===== src/rtl/intercal_alu_seq.sv =====
// INTERCAL-style ALU: single-cycle unary/mingle ops plus a bit-serial select
// (op 11 over W bits, op 10 per half) behind a valid/ready handshake.
module intercal_alu_seq #(
    parameter int W = 32
) (
    input  logic         clk,
    input  logic         rst,
    input  logic         in_valid,
    output logic         in_ready,
    input  logic [3:0]   s,
    input  logic [W-1:0] a,
    input  logic [W-1:0] b,
    output logic         out_valid,
    input  logic         out_ready,
    output logic [W-1:0] f,
    output logic         busy
);
    localparam int H  = W / 2;
    localparam int CW = $clog2(W);

    generate
        if ((W % 2) != 0 || W < 4) begin : g_bad_width
            $error("intercal_alu_seq: W must be even and >= 4");
        end
    endgenerate

    typedef enum logic [1:0] {IDLE, SCAN, DONE} state_t;

    state_t          state_q, state_d;
    logic [W-1:0]    f_q, f_d;
    logic [W-1:0]    a_q, a_d;
    logic [W-1:0]    b_q, b_d;
    logic [W-1:0]    acc_q, acc_d;
    logic            half_q, half_d;
    logic [CW-1:0]   cnt_q, cnt_d;
    logic [CW-1:0]   ptr_lo_q, ptr_lo_d;
    logic [CW-1:0]   ptr_hi_q, ptr_hi_d;

    logic [W-1:0]    ror_w, ror_h, mingle_lo, mingle_hi, op_result;
    logic [CW-1:0]   hi_pos, hi_idx, last_cnt;
    logic            accept, is_sel;

    // Rotate right by one, over the full word or within each half.
    assign ror_w = {a[0], a[W-1:1]};
    assign ror_h = {a[H], a[W-1:H+1], a[0], a[H-1:1]};

    generate
        for (genvar gi = 0; gi < H; gi++) begin : g_mingle
            assign mingle_lo[2*gi+1] = a[gi];
            assign mingle_lo[2*gi]   = b[gi];
            assign mingle_hi[2*gi+1] = a[H+gi];
            assign mingle_hi[2*gi]   = b[H+gi];
        end
    endgenerate

    always_comb begin
        op_result = '0;
        case (s)
            4'd0:    op_result = a;
            4'd1:    op_result = b;
            4'd2:    op_result = ror_h & a;
            4'd3:    op_result = ror_w & a;
            4'd4:    op_result = ror_h | a;
            4'd5:    op_result = ror_w | a;
            4'd6:    op_result = ror_h ^ a;
            4'd7:    op_result = ror_w ^ a;
            4'd8:    op_result = mingle_lo;
            4'd9:    op_result = mingle_hi;
            default: op_result = '0;
        endcase
    end

    assign in_ready  = (state_q == IDLE) || ((state_q == DONE) && out_ready);
    assign accept    = in_valid && in_ready;
    assign is_sel    = (s[3:1] == 3'b101);
    assign out_valid = (state_q == DONE);
    assign busy      = (state_q == SCAN);
    assign f         = f_q;

    assign hi_pos   = cnt_q + CW'(H);
    assign hi_idx   = ptr_hi_q + CW'(H);
    assign last_cnt = half_q ? CW'(H - 1) : CW'(W - 1);

    always_comb begin
        state_d  = state_q;
        f_d      = f_q;
        a_d      = a_q;
        b_d      = b_q;
        acc_d    = acc_q;
        half_d   = half_q;
        cnt_d    = cnt_q;
        ptr_lo_d = ptr_lo_q;
        ptr_hi_d = ptr_hi_q;
        case (state_q)
            IDLE, DONE: begin
                if (accept) begin
                    if (is_sel) begin
                        state_d  = SCAN;
                        a_d      = a;
                        b_d      = b;
                        half_d   = ~s[0];
                        acc_d    = '0;
                        cnt_d    = '0;
                        ptr_lo_d = '0;
                        ptr_hi_d = '0;
                    end else begin
                        state_d = DONE;
                        f_d     = op_result;
                    end
                end else if (state_q == DONE && out_ready) begin
                    state_d = IDLE;
                end
            end
            SCAN: begin
                // One bit position per edge; in half mode the upper half runs in lockstep.
                if (b_q[cnt_q]) begin
                    acc_d[ptr_lo_q] = a_q[cnt_q];
                    ptr_lo_d        = ptr_lo_q + CW'(1);
                end
                if (half_q && b_q[hi_pos]) begin
                    acc_d[hi_idx] = a_q[hi_pos];
                    ptr_hi_d      = ptr_hi_q + CW'(1);
                end
                if (cnt_q == last_cnt) begin
                    state_d = DONE;
                    f_d     = acc_d;
                end else begin
                    cnt_d = cnt_q + CW'(1);
                end
            end
            default: state_d = IDLE;
        endcase
    end

    always_ff @(posedge clk or posedge rst) begin
        if (rst) begin
            state_q  <= IDLE;
            f_q      <= '0;
            a_q      <= '0;
            b_q      <= '0;
            acc_q    <= '0;
            half_q   <= 1'b0;
            cnt_q    <= '0;
            ptr_lo_q <= '0;
            ptr_hi_q <= '0;
        end else begin
            state_q  <= state_d;
            f_q      <= f_d;
            a_q      <= a_d;
            b_q      <= b_d;
            acc_q    <= acc_d;
            half_q   <= half_d;
            cnt_q    <= cnt_d;
            ptr_lo_q <= ptr_lo_d;
            ptr_hi_q <= ptr_hi_d;
        end
    end
endmodule


===== config.mk =====
export PLATFORM = ihp-sg13g2
export DESIGN_NAME = intercal_alu_seq
export DESIGN_NICKNAME = d
export VERILOG_FILES = /design/src/rtl/intercal_alu_seq.sv
export SDC_FILE = /design/constraint.sdc
export NUM_CORES = 1
export LEC_CHECK = 0
export BUFFER_PORTS_ARGS = -buffer_cell sg13g2_buf_2
export CAP_MARGIN = 30
export CORE_ASPECT_RATIO = 0.8
export CORE_MARGIN = 20
export CORE_UTILIZATION = 60
export CTS_CLUSTER_DIAMETER = 50
export DETAILED_ROUTE_END_ITERATION = 6
export GPL_TIMING_DRIVEN = 0
export PLACE_DENSITY = 0.82
export SYNTH_ARGS = -nofsm -noshare
export SYNTH_HDL_FRONTEND = slang
export SYNTH_SLANG_ARGS = --single-unit

===== constraint.sdc =====
create_clock -name clk -period 7 [get_ports clk]
set_input_delay 0.7 -clock clk [delete_from_list [all_inputs] [get_ports clk]]
set_output_delay 0.7 -clock clk [all_outputs]
set_load 0.005 [all_outputs]

==> impl.org, run 1 <==
** Synth
- Among all flip-flop cells after synthesis, the most frequent one is sg13g2_dfrbpq_1.
- The largest total area in the synthesized netlist belongs to sg13g2_dfrbpq_1.
- Dominant cell by count in the synthesized netlist :: sg13g2_dfrbpq_1
- Cell types with the highest counts after synthesis :: 146 x sg13g2_dfrbpq_1, 126 x sg13g2_mux2_1, 101 x sg13g2_o21ai_1, 99 x sg13g2_buf_1, 76 x sg13g2_a21oi_1
- By area the synthesized netlist is led by sg13g2_dfrbpq_1 37%, sg13g2_mux2_1 12%, sg13g2_o21ai_1 4.7%.
- The synthesized design contains 146 register bits.
- Synthesized netlist cell count :: 1234
- Netlist area before placement :: 19380 um2
- After synthesis, the largest area contributor takes up 36.90% of total cell area.
- Counting distinct cell types in the post-synthesis netlist gives 38.
- The number of nets handed over by synthesis was 1306.
- Sequential elements use 36.90% of the synthesized area.
- For this run, the number of Yosys warnings is 1.
- Each instance of the synthesized netlist takes up on average 15.71 um2.

** Clock network
- The cell sitting at the root of the clock tree is a sg13g2_buf_8.
- In this run, CTS created clock tree buffers numbering 49.
- Clock Pin Slew Worst Setup and Hold Paths :: 0.03 ns
- Post_cts resized :: 0
- TritonCTS built the clock tree.
- Clk sink count :: 146
- At the later pin of the worst-skew pair, clock insertion delay measures 0.38 ns.
- The H-tree was split into 5 levels.
- The number of setup buffers added after CTS is 0.
- The clock passes through at most 3 buffers.
- Hold repair after CTS inserted 0 buffers.

** Setup path
- The critical path goes through buf_8, buf_1, buf_4, buf_1, o21ai_1, nor3_2, buf_8, buf_1, nor3_2, buf_8, buf_1, nor4_2, a21o_1, a21o_1.
- Slowest cell delay on critical path :: 0.38 ns
- STA classifies the critical path endpoint as a register.
- In this design, the critical path's most frequently occurring cell is sg13g2_buf_1.
- STA classifies the critical path startpoint as a register.
- The worst setup path is of the register to register kind.
- Buf/Inv on CP :: 8
- CP required :: 7.25 ns
- Along the worst path, the maximum fanout reaches 8.
- Top delay family on crit path :: buffers and inverters
- Data on the critical path arrives at its endpoint at 3.15 ns.
- Among all stages on the critical path, the largest delay is contributed by sg13g2_nor4_2.

** STA
- Across the routed clock network, the largest skew measured is 0.008782 ns.
- Pins over their fanout limit :: 1
- PnR worst setup slack :: 4.101 ns
- Endpoints failing setup :: 0
- Of the available clock period, the critical path in the final layout requires 41.41%.
- Final number of max-transition violations :: 0
- Final setup TNS :: 0 ns
- Post-route minimum period :: 2.899 ns
- In this run the tightest slew margin relative to its limit is 79.18%.
- The number of hold-slack violations in the final timing report is 0.
- For the pin with the worst max-slew slack, the measured transition is 0.5221 ns.
- RSZ-0062 raised after global routing :: false
- Achievable frequency :: 345.0 MHz

** Layout
- The filler cells instantiated in the layout total 1353.
- For this run, the number of standard cells in the final layout without fillers is 1498.
- Area grow syn2layout :: 16.36%
- Share of cells above drive strength 1 :: 14.09%
- Total inserted antenna cells :: 0
- Number of nets in the finished design :: 1558

** Placed design
- At the placement stage, the worst setup path has a slack of 4.237 ns.
- Counting tap cells, the placed design contains a total of 1435 instances.
- Buffers placed on the I/O ports in this run total 73.
- Final HPWL from detailed placement :: 47640 um
- Routability-driven placement finished with a final weighted congestion of 0.6120.

** Floorplanning
- Across the placement rows, the number of tap cells is 0.
- Io pins :: 107
- Count of standard-cell rows :: 41
- Die Wd :: 241.0 um
- Chip height :: 200.8 um
- Die Area :: 48370 um2
- Core footprint :: 31100 um2
- The initial utilization of the core area, before any placement, comes to 62.34%.

** Power
- Comb pwr share :: 35.6%
- The analysis attributes to cell leakage a power of 701.2 nW.
- Internal power comes to 2.776 mW.
- Clk pwr share :: 25.1%
- Sequential Power Share :: 39.3%
- For this design the total switching power over the nets is 1.238 mW.
- Total power consumption of the routed design :: 4.015 mW
- Switching Share :: 30.84%
- Power spread over the standard cell area amounts to 178.0 nW/um2.
- IR analysis of the VDD net gives a maximum drop of 5.323 mV.

** Detailed routing
- Wire segments on Metal3 add up to 28410 um in the final route.
- The first TritonRoute pass finished after 5 iterations.
- In the detailed route, the total length drawn on Metal4 is 7137 um.
- DRC violations left :: 0
- Detailed routing inserted a total of 11760 vias.
- The first routing iteration left 1218 violations.
- In the final routing, the length of wire on Metal2 measures 23600 um.
- In the routed layout, each cell is associated on average with a via count of 7.850.
- Detail-routed net length per standard cell :: 41.00 um
- Antenna-violating nets left :: 0
- For this block, the routed nets add up to 61420 um of wire.

** Global routing
- Global routing used 16.63% of the available tracks across all layers.
- The number of antenna violations at the first check in global routing came to 0.
- Global-route wire length before repair :: 89150 um
- Via count of the first global-routing pass :: 11340
- After global routing the overflow that remains totals 0.
- Entering global routing, the biggest net connects 17 pins.

** Outcome
- The flow ran to the end, but the final reports show violations.
- Violated checks :: max-fanout violations

** Run
- Max-cap violations in this run came to 0.

** Min path
- The tightest min-delay check is of the register to register type.
==> cell type report <==
cell class | instances | area, um2 | share of cell area (%)
buffer | 155 | 1477 | 6.548
clock buffer | 49 | 1504 | 6.669
clock inverter | 14 | 76.20 | 0.3379
inverter | 35 | 190.5 | 0.8447
multi-input combinational | 898 | 10560 | 46.83
sequential | 146 | 7152 | 31.71
timing repair buffer | 201 | 1591 | 7.055
==> power groups by stage <==
stage          Combinational (mW)  Clock [mW]  Sequential (mW)
2_1_floorplan               0.935           0             1.55
3_3_place_gp                 1.23           0             1.59
6_report                     1.43        1.01             1.58
3_5_place_dp                 1.36           0             1.58
5_1_grt                      1.50        1.04             1.59
4_1_cts                      1.38       0.998             1.57
==> routing by layer <==
metal,part of all wire (%),track usage (%),vias up
Metal5,3.7,1.354,-
Metal4,12,2.099,181
Metal3,46,28.41,1049
Metal2,38,35.48,5400
Metal1,-,-,5130
==> cell usage in the layout, fill, tap and decap left out, types with 25 or more instances in the layout <==
cell,count
sg13g2_buf_1,227
sg13g2_dfrbpq_1,146
sg13g2_mux2_1,126
sg13g2_buf_2,107
sg13g2_o21ai_1,101
sg13g2_a21oi_1,76
sg13g2_nor2_1,69
sg13g2_a22oi_1,63
sg13g2_nand2_1,59
sg13g2_nand3_1,57
sg13g2_inv_1,49
sg13g2_nand2b_1,44
sg13g2_buf_8,44
sg13g2_nor4_1,32
sg13g2_a21o_1,31
sg13g2_nand4_1,29
sg13g2_and2_1,25
==> through the flow <==
step	hold slack, ns	cell area (um2)	util (%)
4_1_cts	0.2922	22550	72.53
3_3_place_gp	0.2786	20050	64.46
5_1_grt	0.3133	22550	72.53
6_report	0.2919	22550	72.53
2_1_floorplan	0.2625	19380	-
3_5_place_dp	0.2847	20970	67.45
==> flip-flops by register name, indices dropped and copies added (netlist names) <==
signal / flops
a_q: 32
acc_q: 32
b_q: 32
cnt_q: 5
f: 32
half_q: 1
ptr_hi_q: 5
ptr_lo_q: 5
state_q: 2
==> worst reg2reg max path, stage by stage (launching register included) <==
cell and delay, ns:
sg13g2_dfrbpq_1 0.18, sg13g2_buf_8 0.08, sg13g2_buf_1 0.32, sg13g2_buf_4 0.21
sg13g2_buf_1 0.25, sg13g2_o21ai_1 0.11, sg13g2_nor3_2 0.12, sg13g2_buf_8 0.11
sg13g2_buf_1 0.20, sg13g2_nor3_2 0.18, sg13g2_buf_8 0.12, sg13g2_buf_1 0.23
sg13g2_nor4_2 0.38, sg13g2_a21o_1 0.21, sg13g2_a21o_1 0.08
==> cells by family after synthesis <==
| group | synth area share (%) |
|---|---|
| compound gates | 15.79 |
| mux | 14.94 |
| xor+xnor | 0.6741 |
| simple gates | 23.09 |
| buf+inv | 8.604 |
| flops | 36.90 |
==> worst paths after layout <==
check / endpoint / depth (start not counted) / startpoint / slack, ns
setup / recovery: f[20]$_DFFE_PP0P_ / 14 / cnt_q[2]$_DFFE_PP0P_ / 4.10
hold / removal: acc_q[14]$_DFFE_PP0P_ / 2 / acc_q[14]$_DFFE_PP0P_ / 0.29
setup reg to reg: f[20]$_DFFE_PP0P_ / 14 / cnt_q[2]$_DFFE_PP0P_ / 4.10
hold reg to reg: acc_q[14]$_DFFE_PP0P_ / 2 / acc_q[14]$_DFFE_PP0P_ / 0.29
max in group asynchronous: a_q[24]$_DFFE_PP0P_ / 6 / rst / 5.27
min in group asynchronous: cnt_q[3]$_DFFE_PP0P_ / 3 / rst / 0.84
No activity file was read; power rests on OpenSTA's default activity.
==> run 2, diff against run 1 <==
clock period = 2.94 ns   (was 7 ns; I/O delays follow)
==> impl.org, run 2 (synthesis results as in run 1) <==
** Run
- Maximum capacitance violations :: 0 (unchanged)

** Clock network
- Clock Pin Slew Worst Setup and Hold Paths :: 0.03 ns (about the same)
- Setup repair bufs after CTS :: 0 (unchanged)
- Clock root buffer master :: sg13g2_buf_8
- The number of buffers added to fix hold violations after cts was 0 (unchanged).
- Clock latency on the worst-skew pair :: 0.38 ns (about the same)
- The number of buffers on the longest clock path is 3 (unchanged).
- The number of clock buffers inserted by TritonCTS was 49 (unchanged).
- Clk sink count :: 146 (unchanged)
- The H-tree depth was 5 (unchanged).
- TritonCTS built the clock tree.
- Post_cts resized :: 0 (unchanged)

** Layout
- The footprint of the multi-input gates is 10560 um2 (unchanged).
- The layout-stage area growth over the synthesis result came to 16.37% (about the same).
- Number of nets in the finished design :: 1558 (unchanged)
- Area occupied by registers :: 7152 um2 (unchanged)
- Number of fill cells :: 1405 (+3.8%)
- Leaving out fill and tap cells, the most frequent cell in the layout is sg13g2_buf_1.
- In the layout the commonest cells are 227 x sg13g2_buf_1, 146 x sg13g2_dfrbpq_1, 126 x sg13g2_mux2_1.
- Summed area of non-filler cells in the final layout :: 22560 um2 (about the same)
- Total inserted antenna cells :: 0 (unchanged)
- The proportion of layout cells with a drive suffix above 1 came to 14.15% (+0.067 points).
- Post-Route Utilization :: 72.54% (about the same)

** Floorplanning
- The starting density of the core came to 62.34% (unchanged).
- Count of standard-cell rows :: 41 (unchanged)
- The tapcell count is 0 (unchanged).
- Io pins :: 107 (unchanged)
- Core footprint :: 31100 um2 (unchanged)
- The area of the die is 48370 um2 (unchanged).
- Die Wd :: 241.0 um (unchanged)
- Chip height :: 200.8 um (unchanged)

** Global routing
- The overall global routing resource usage came to 16.61% (about the same).
- The Metal4 usage is 3.287% (+1.2 points).
- The largest net degree at the start of global routing came to 17 (unchanged).
- Number of antenna violations at the first check in global routing :: 0 (unchanged)
- In this run the most used layer during global routing was Metal2.
- Global-route wire length before repair :: 88880 um (-0.31%)
- The aggregate global routing overflow is 0 (unchanged).
- Via count of the first global-routing pass :: 11280 (-0.49%)
- The Metal3 layer usage reported by global route is 28.00% (-0.41 points).
- Metal2 demand-to-capacity share in global routing :: 34.78% (-0.71 points)

** Power
- The power density over cell area is 424.5 nW/um2 (+140%).
- Max VDD drop :: 10.20 mV (+92%)
- Leakage power :: 690.2 nW (-1.6%)

** Detailed routing
- Antenna-violating nets left :: 0 (unchanged)
- The post-detailed-route DRC marker count came to 0 (unchanged).
- The overall via count from detail_route was 11690 (-0.60%).
- Total Routed Length :: 61420 um (about the same)
- The wire length per cell came to 41.00 um (about the same).
- Number of violations reported at the end of detailed-routing iteration 0 :: 1157 (-5.0%)
- The number of search-and-repair iterations in the first detailed-routing pass is 5 (unchanged).
- The average via count per standard cell was 7.804 (-0.60%).

** STA
- The worst-case clock skew came to 0.01177 ns (+0.002989 ns).
- Final worst hold slack :: 0.1211 ns (-0.1708 ns)
- The transition time at the pin with the least slew margin was 0.4978 ns (-0.02429 ns).
- Pins over their fanout limit :: 1 (unchanged)
- The maximum clock frequency is 352.5 MHz (+2.2%).
- The max-slew headroom at the worst pin came to 80.15% (+0.97 points).
- Endpoints failing setup :: 0 (unchanged)
- Final setup TNS :: 0 ns (unchanged)
- Period utilisation layout :: 96.48% (+55 points)
- Final number of max-transition violations :: 0 (unchanged)
- Setup repair after global routing left no endpoint under its margin.
- Final Hold Fails :: 0 (unchanged)
- Post-route minimum period :: 2.837 ns (-0.06244 ns)

** Setup path
- Crit end category :: register
- Critical Path AT :: 3.07 ns (-0.08 ns)
- The biggest fanout along the worst timing path is 8 (unchanged).
- Startpoint type of the worst setup path :: register
- FF-to-FF path depth :: 14 (unchanged)
- The worst register-to-register path ends at f[17]$_DFFE_PP0P_.
- The critical path required time was 3.18 ns (-4.07 ns).
- Critical path class :: register to register
- The setup slack on the worst flop-to-flop path is 0.10 ns (-4.00 ns).
- Start of the worst register-to-register path :: cnt_q[2]$_DFFE_PP0P_

** Min path
- The worst hold path cell count was 3 (+1).
- In this run the most critical hold path is launched from out_ready.
- Hold worst-path end :: state_q[1]$_DFFE_PP0P_
- Type of the most critical hold path :: input pin to register

** Placed design
- The sum of net half-perimeters after detailed placement was 47350 um (-0.59%).
- The number of buffers inserted by port buffering was 73 (unchanged).
- Area after DPL :: 20980 um2 (about the same)
- Routability-driven placement congestion ratio :: 0.6079 (-0.67%)

** Outcome
- The checks that failed: max-fanout violations.
- Result of the run :: finished with violations
## run 2: cell count changes in the layout (fill, tap and decap cells not counted)
cell,previous run,this run
sg13g2_inv_1,49,48
sg13g2_inv_2,0,1
## run 2: critical path: stages (launching register included)
cell and delay, ns:
sg13g2_dfrbpq_1 0.19, sg13g2_buf_8 0.08, sg13g2_buf_1 0.32, sg13g2_buf_4 0.21, sg13g2_buf_1 0.26, sg13g2_mux4_1 0.20, sg13g2_mux2_1 0.20, sg13g2_inv_1 0.08
sg13g2_mux4_1 0.18, sg13g2_buf_4 0.11, sg13g2_buf_1 0.21, sg13g2_buf_2 0.17, sg13g2_buf_1 0.20, sg13g2_mux2_1 0.17, sg13g2_o21ai_1 0.11
## run 2: per-stage QoR
stage	setup WS (ns)	total power [mW]	std cells
detailed placement	0.2094	6.984	1435
finish	0.1035	9.576	1498
global route	0.02349	9.848	1498
CTS	0.2093	9.425	1498
floorplan	1.167	5.914	1234
global placement	0.5747	6.698	1307
## run 2: how the worst max path moves through the flow
| stage | depth (start not counted) | startpoint | end | slack, ns |
|---|---|---|---|---|
| 2_1_floorplan | 1 | rst | a_q[0]$_DFFE_PP0P_ | 1.17 |
| 3_3_place_gp | 2 | rst | ptr_hi_q[3]$_DFFE_PP0P_ | 0.57 |
| 3_5_place_dp | 14 | cnt_q[1]$_DFFE_PP0P_ | f[7]$_DFFE_PP0P_ | 0.21 |
| 4_1_cts | 14 | cnt_q[2]$_DFFE_PP0P_ | f[17]$_DFFE_PP0P_ | 0.21 |
| 5_1_grt | 14 | cnt_q[2]$_DFFE_PP0P_ | f[17]$_DFFE_PP0P_ | 0.02 |
| 6_report | 14 | cnt_q[2]$_DFFE_PP0P_ | f[17]$_DFFE_PP0P_ | 0.10 |
## run 2: routing by layer
| layer | vias to the layer above | wire, um |
|---|---|---|
| Metal1 | 5131 | - |
| Metal2 | 5338 | 23510 |
| Metal3 | 1049 | 28330 |
| Metal4 | 172 | 7425 |
| Metal5 | - | 2161 |
## run 2: cell type report
type	count	share of cell area [%]
plain buffers	155	6.548
clock inverters	14	0.3378
multi-input cells	898	46.83
clock buffers	49	6.668
flip-flops and latches	146	31.71
inverters	35	0.8526
repair buffers	201	7.054
## run 2: power by group
part / internal (mW) / switching, mW / total [mW]
Combinational: 1.45 / 1.96 / 3.41
Clock: 1.63 / 0.770 / 2.40
Sequential: 3.53 / 0.240 / 3.77
==> run 3, diff against run 2 <==
CORE_ASPECT_RATIO = 1.25   (was 0.8)
==> impl.org, run 3 (synthesis results as in run 1) <==
** Clock network
- Number of buffers created by CTS :: 49 (unchanged)
- H-tree depth reported by CTS :: 5 (unchanged)
- Clock root buffer master :: sg13g2_buf_8
- CTS hold repair buffers :: 0 (unchanged)
- The clock network latency to the later pin of the worst-skew pair is 0.38 ns (about the same).
- Clk sink count :: 146 (unchanged)
- Maximum buffer depth of the clock tree :: 3 (unchanged)
- Clock Pin Slew Worst Setup and Hold Paths :: 0.03 ns (about the same)
- TritonCTS built the clock tree.

** Setup path
- The worst register-to-register path begins at cnt_q[0]$_DFFE_PP0P_.
- Startpoint type of the worst setup path :: register
- Walking the worst path, the cells encountered are buf_8, buf_1, or2_1, buf_2, o21ai_1, nor3_1, buf_4, buf_1, nor3_2, buf_2, buf_1, nor4_1, mux2_1, a21o_1.
- CP max stage cell :: sg13g2_nor4_1
- The critical path required time came to 3.20 ns (+0.02 ns).
- Critical path class :: register to register
- Crit end category :: register
- The biggest fanout along the worst timing path was 8 (unchanged).
- The cell depth of the worst flop-to-flop path was 14 (unchanged).
- Worst setup slack for register-to-register paths :: 0.08 ns (-0.03 ns)
- The buffers plus inverters on the worst setup path was 7 (-2).
- Launch point of the worst path :: cnt_q[0]$_DFFE_PP0P_
- Top delay family on crit path :: buffers and inverters
- CP most frequent cell :: sg13g2_buf_1
- The data arrival time at the worst-slack endpoint came to 3.12 ns (+0.05 ns).
- Slowest cell delay on critical path :: 0.41 ns (+0.09 ns)
- The worst register-to-register path ends at f[21]$_DFFE_PP0P_.

** Layout
- The post-layout instance area is 22550 um2 (about the same).
- Share of cells above drive strength 1 :: 14.30% (+0.15 points)
- In the layout the commonest cells are 224 x sg13g2_buf_1, 146 x sg13g2_dfrbpq_1, 126 x sg13g2_mux2_1.
- Area grow syn2layout :: 16.36% (about the same)
- Number of nets in the finished design :: 1556 (-0.13%)
- The antenna diode count was 0 (unchanged).
- The number of inserted filler cells in the final layout came to 1404 (-0.071%).
- The library cell used most frequently in the layout, excluding fill and tap cells, is sg13g2_buf_1.
- Post-Route Utilization :: 71.57% (-0.97 points)

** Placed design
- Final HPWL from detailed placement :: 47850 um (+1.1%)
- Area after DPL :: 20960 um2 (about the same)
- Routability-driven placement congestion ratio :: 0.6086 (+0.12%)
- Buffers on Ports :: 73 (unchanged)

** STA
- The setup violation total in the final timing report was 0 (unchanged).
- Final number of max-transition violations :: 0 (unchanged)
- RSZ-0062 raised after global routing :: false
- Final worst hold slack :: 0.1335 ns (+0.01239 ns)
- Final Hold Fails :: 0 (unchanged)
- The worst-case clock skew was 0.008848 ns (-0.002922 ns).
- The ratio of final minimum period to clock period was 97.35% (+0.87 points).
- Post-route minimum period :: 2.862 ns (+0.02550 ns)
- The final total negative setup slack came to 0 ns (unchanged).
- The max-fanout violation count was 1 (unchanged).
- Worst Tran Pin Value :: 0.4625 ns (-0.03531 ns)
- Achievable frequency :: 349.4 MHz (-0.89%)
- Worst rel slew slack :: 81.55% (+1.4 points)

** Detailed routing
- The residual antenna-violating net count after detailed routing was 0 (unchanged).
- The average via count per standard cell came to 7.873 (+0.89%).
- The number of search-and-repair iterations in the first detailed-routing pass is 5 (unchanged).
- Total Routed Length :: 60110 um (-2.1%)
- DRC violations left :: 0 (unchanged)
- Number of violations reported at the end of detailed-routing iteration 0 :: 1435 (+24%)
- DR vias :: 11780 (+0.75%)
- Detail-routed net length per standard cell :: 40.18 um (-2.0%)

** Global routing
- The number of antenna violations at the first check in global routing was 0 (unchanged).
- The overall global routing resource usage came to 16.23% (-0.38 points).
- Metal2 demand-to-capacity share in global routing :: 38.61% (+3.8 points)
- The via count of the first global-routing pass is 11080 (-1.8%).
- GR Layer Usage Metal4 :: 6.856% (+3.6 points)
- The largest net degree at the start of global routing came to 17 (unchanged).
- The aggregate global routing overflow was 0 (unchanged).
- Busiest grt layer :: Metal2
- The wire length of the first global-routing pass came to 86130 um (-3.1%).
- GR Metal3 Demand/Resource :: 21.82% (-6.2 points)

** Outcome
- Result of the run :: finished with violations
- Violated checks :: max-fanout violations

** Power
- The worst ir drop on vdd is 5.150 mV (-49%).
- The power density over cell area is 423.4 nW/um2 (-0.27%).
- Leakage power :: 724.2 nW (+4.9%)
- The total power was 9.549 mW (-0.27%).

** Floorplanning
- Chip height :: 241.0 um (+20%)
- Io pins :: 107 (unchanged)
- Core footprint :: 31510 um2 (+1.3%)
- The tapcell count is 0 (unchanged).
- The number of standard-cell rows in the floorplan is 52 (+27%).
- The area of the die was 48370 um2 (unchanged).
- Die Wd :: 200.8 um (-17%)
- Starting density of the core :: 61.51% (-0.83 points)

** Min path
- The worst hold path cell count came to 3 (unchanged).
- The path class of the tightest hold or removal check is input pin to register.
- Worst Min Path Start :: out_ready
- Hold worst-path end :: state_q[1]$_DFFE_PP0P_

** Run
- The number of max-cap violations was 0 (unchanged).
==> run 3: worst max-delay path by stage <==
stage / slack, ns / endpoint / depth (start not counted)
floorplan: 1.17 / a_q[0]$_DFFE_PP0P_ / 1
detailed placement: 0.04 / f[22]$_DFFE_PP0P_ / 14
finish: 0.08 / f[21]$_DFFE_PP0P_ / 14
global placement: 0.56 / b_q[5]$_DFFE_PP0P_ / 2
CTS: 0.03 / f[21]$_DFFE_PP0P_ / 14
global route: 0.03 / f[21]$_DFFE_PP0P_ / 14
==> run 3: through the flow <==
step | std cells | setup slack [ns]
global placement | 1307 | 0.5625
finish | 1496 | 0.07798
global route | 1496 | 0.02851
CTS | 1496 | 0.02830
detailed placement | 1433 | 0.04023
floorplan | 1234 | 1.167
==> run 3: timing repair <==
item,in CTS,in global routing
resized for setup,1,1
setup buffers,0,0
pin swaps,0,0
endpoints found under the hold margin,0,0
endpoints found under the setup margin,2,16
==> run 3: power breakdown <==
group	total [mW]	internal (mW)	switching, mW
clock network	2.39	1.63	0.757
logic	3.41	1.46	1.95
registers	3.75	3.53	0.227
==> run 3: area by class of cell <==
cell class / instances / area (um2) / share of cell area [%]
clock inverters: 14 / 76.20 / 0.3379
multi-input cells: 898 / 10570 / 46.88
plain buffers: 155 / 1477 / 6.548
inverters: 35 / 192.3 / 0.8527
clock buffers: 49 / 1504 / 6.669
flip-flops and latches: 146 / 7152 / 31.71
repair buffers: 199 / 1579 / 6.999
==> run 3: worst register-to-register path: cells and delay by family (launching register included) <==
| family | cells | stage delay (ns) |
|---|---|---|
| DFF | 1 | 0.19 |
| muxes | 1 | 0.26 |
| AOI/OAI and AO/OA | 2 | 0.19 |
| buffers and inverters | 7 | 1.11 |
| and+or+nand+nor | 4 | 0.96 |
==> run 3: layer usage <==
metal   vias to the layer above  part of all wire, %  routed length (um)
Metal1                     5129                    -                   -
Metal2                     5460                   42               25160
Metal3                     1116                   38               22770
Metal4                       73                   20               11820
Metal5                        -                 0.61                 367
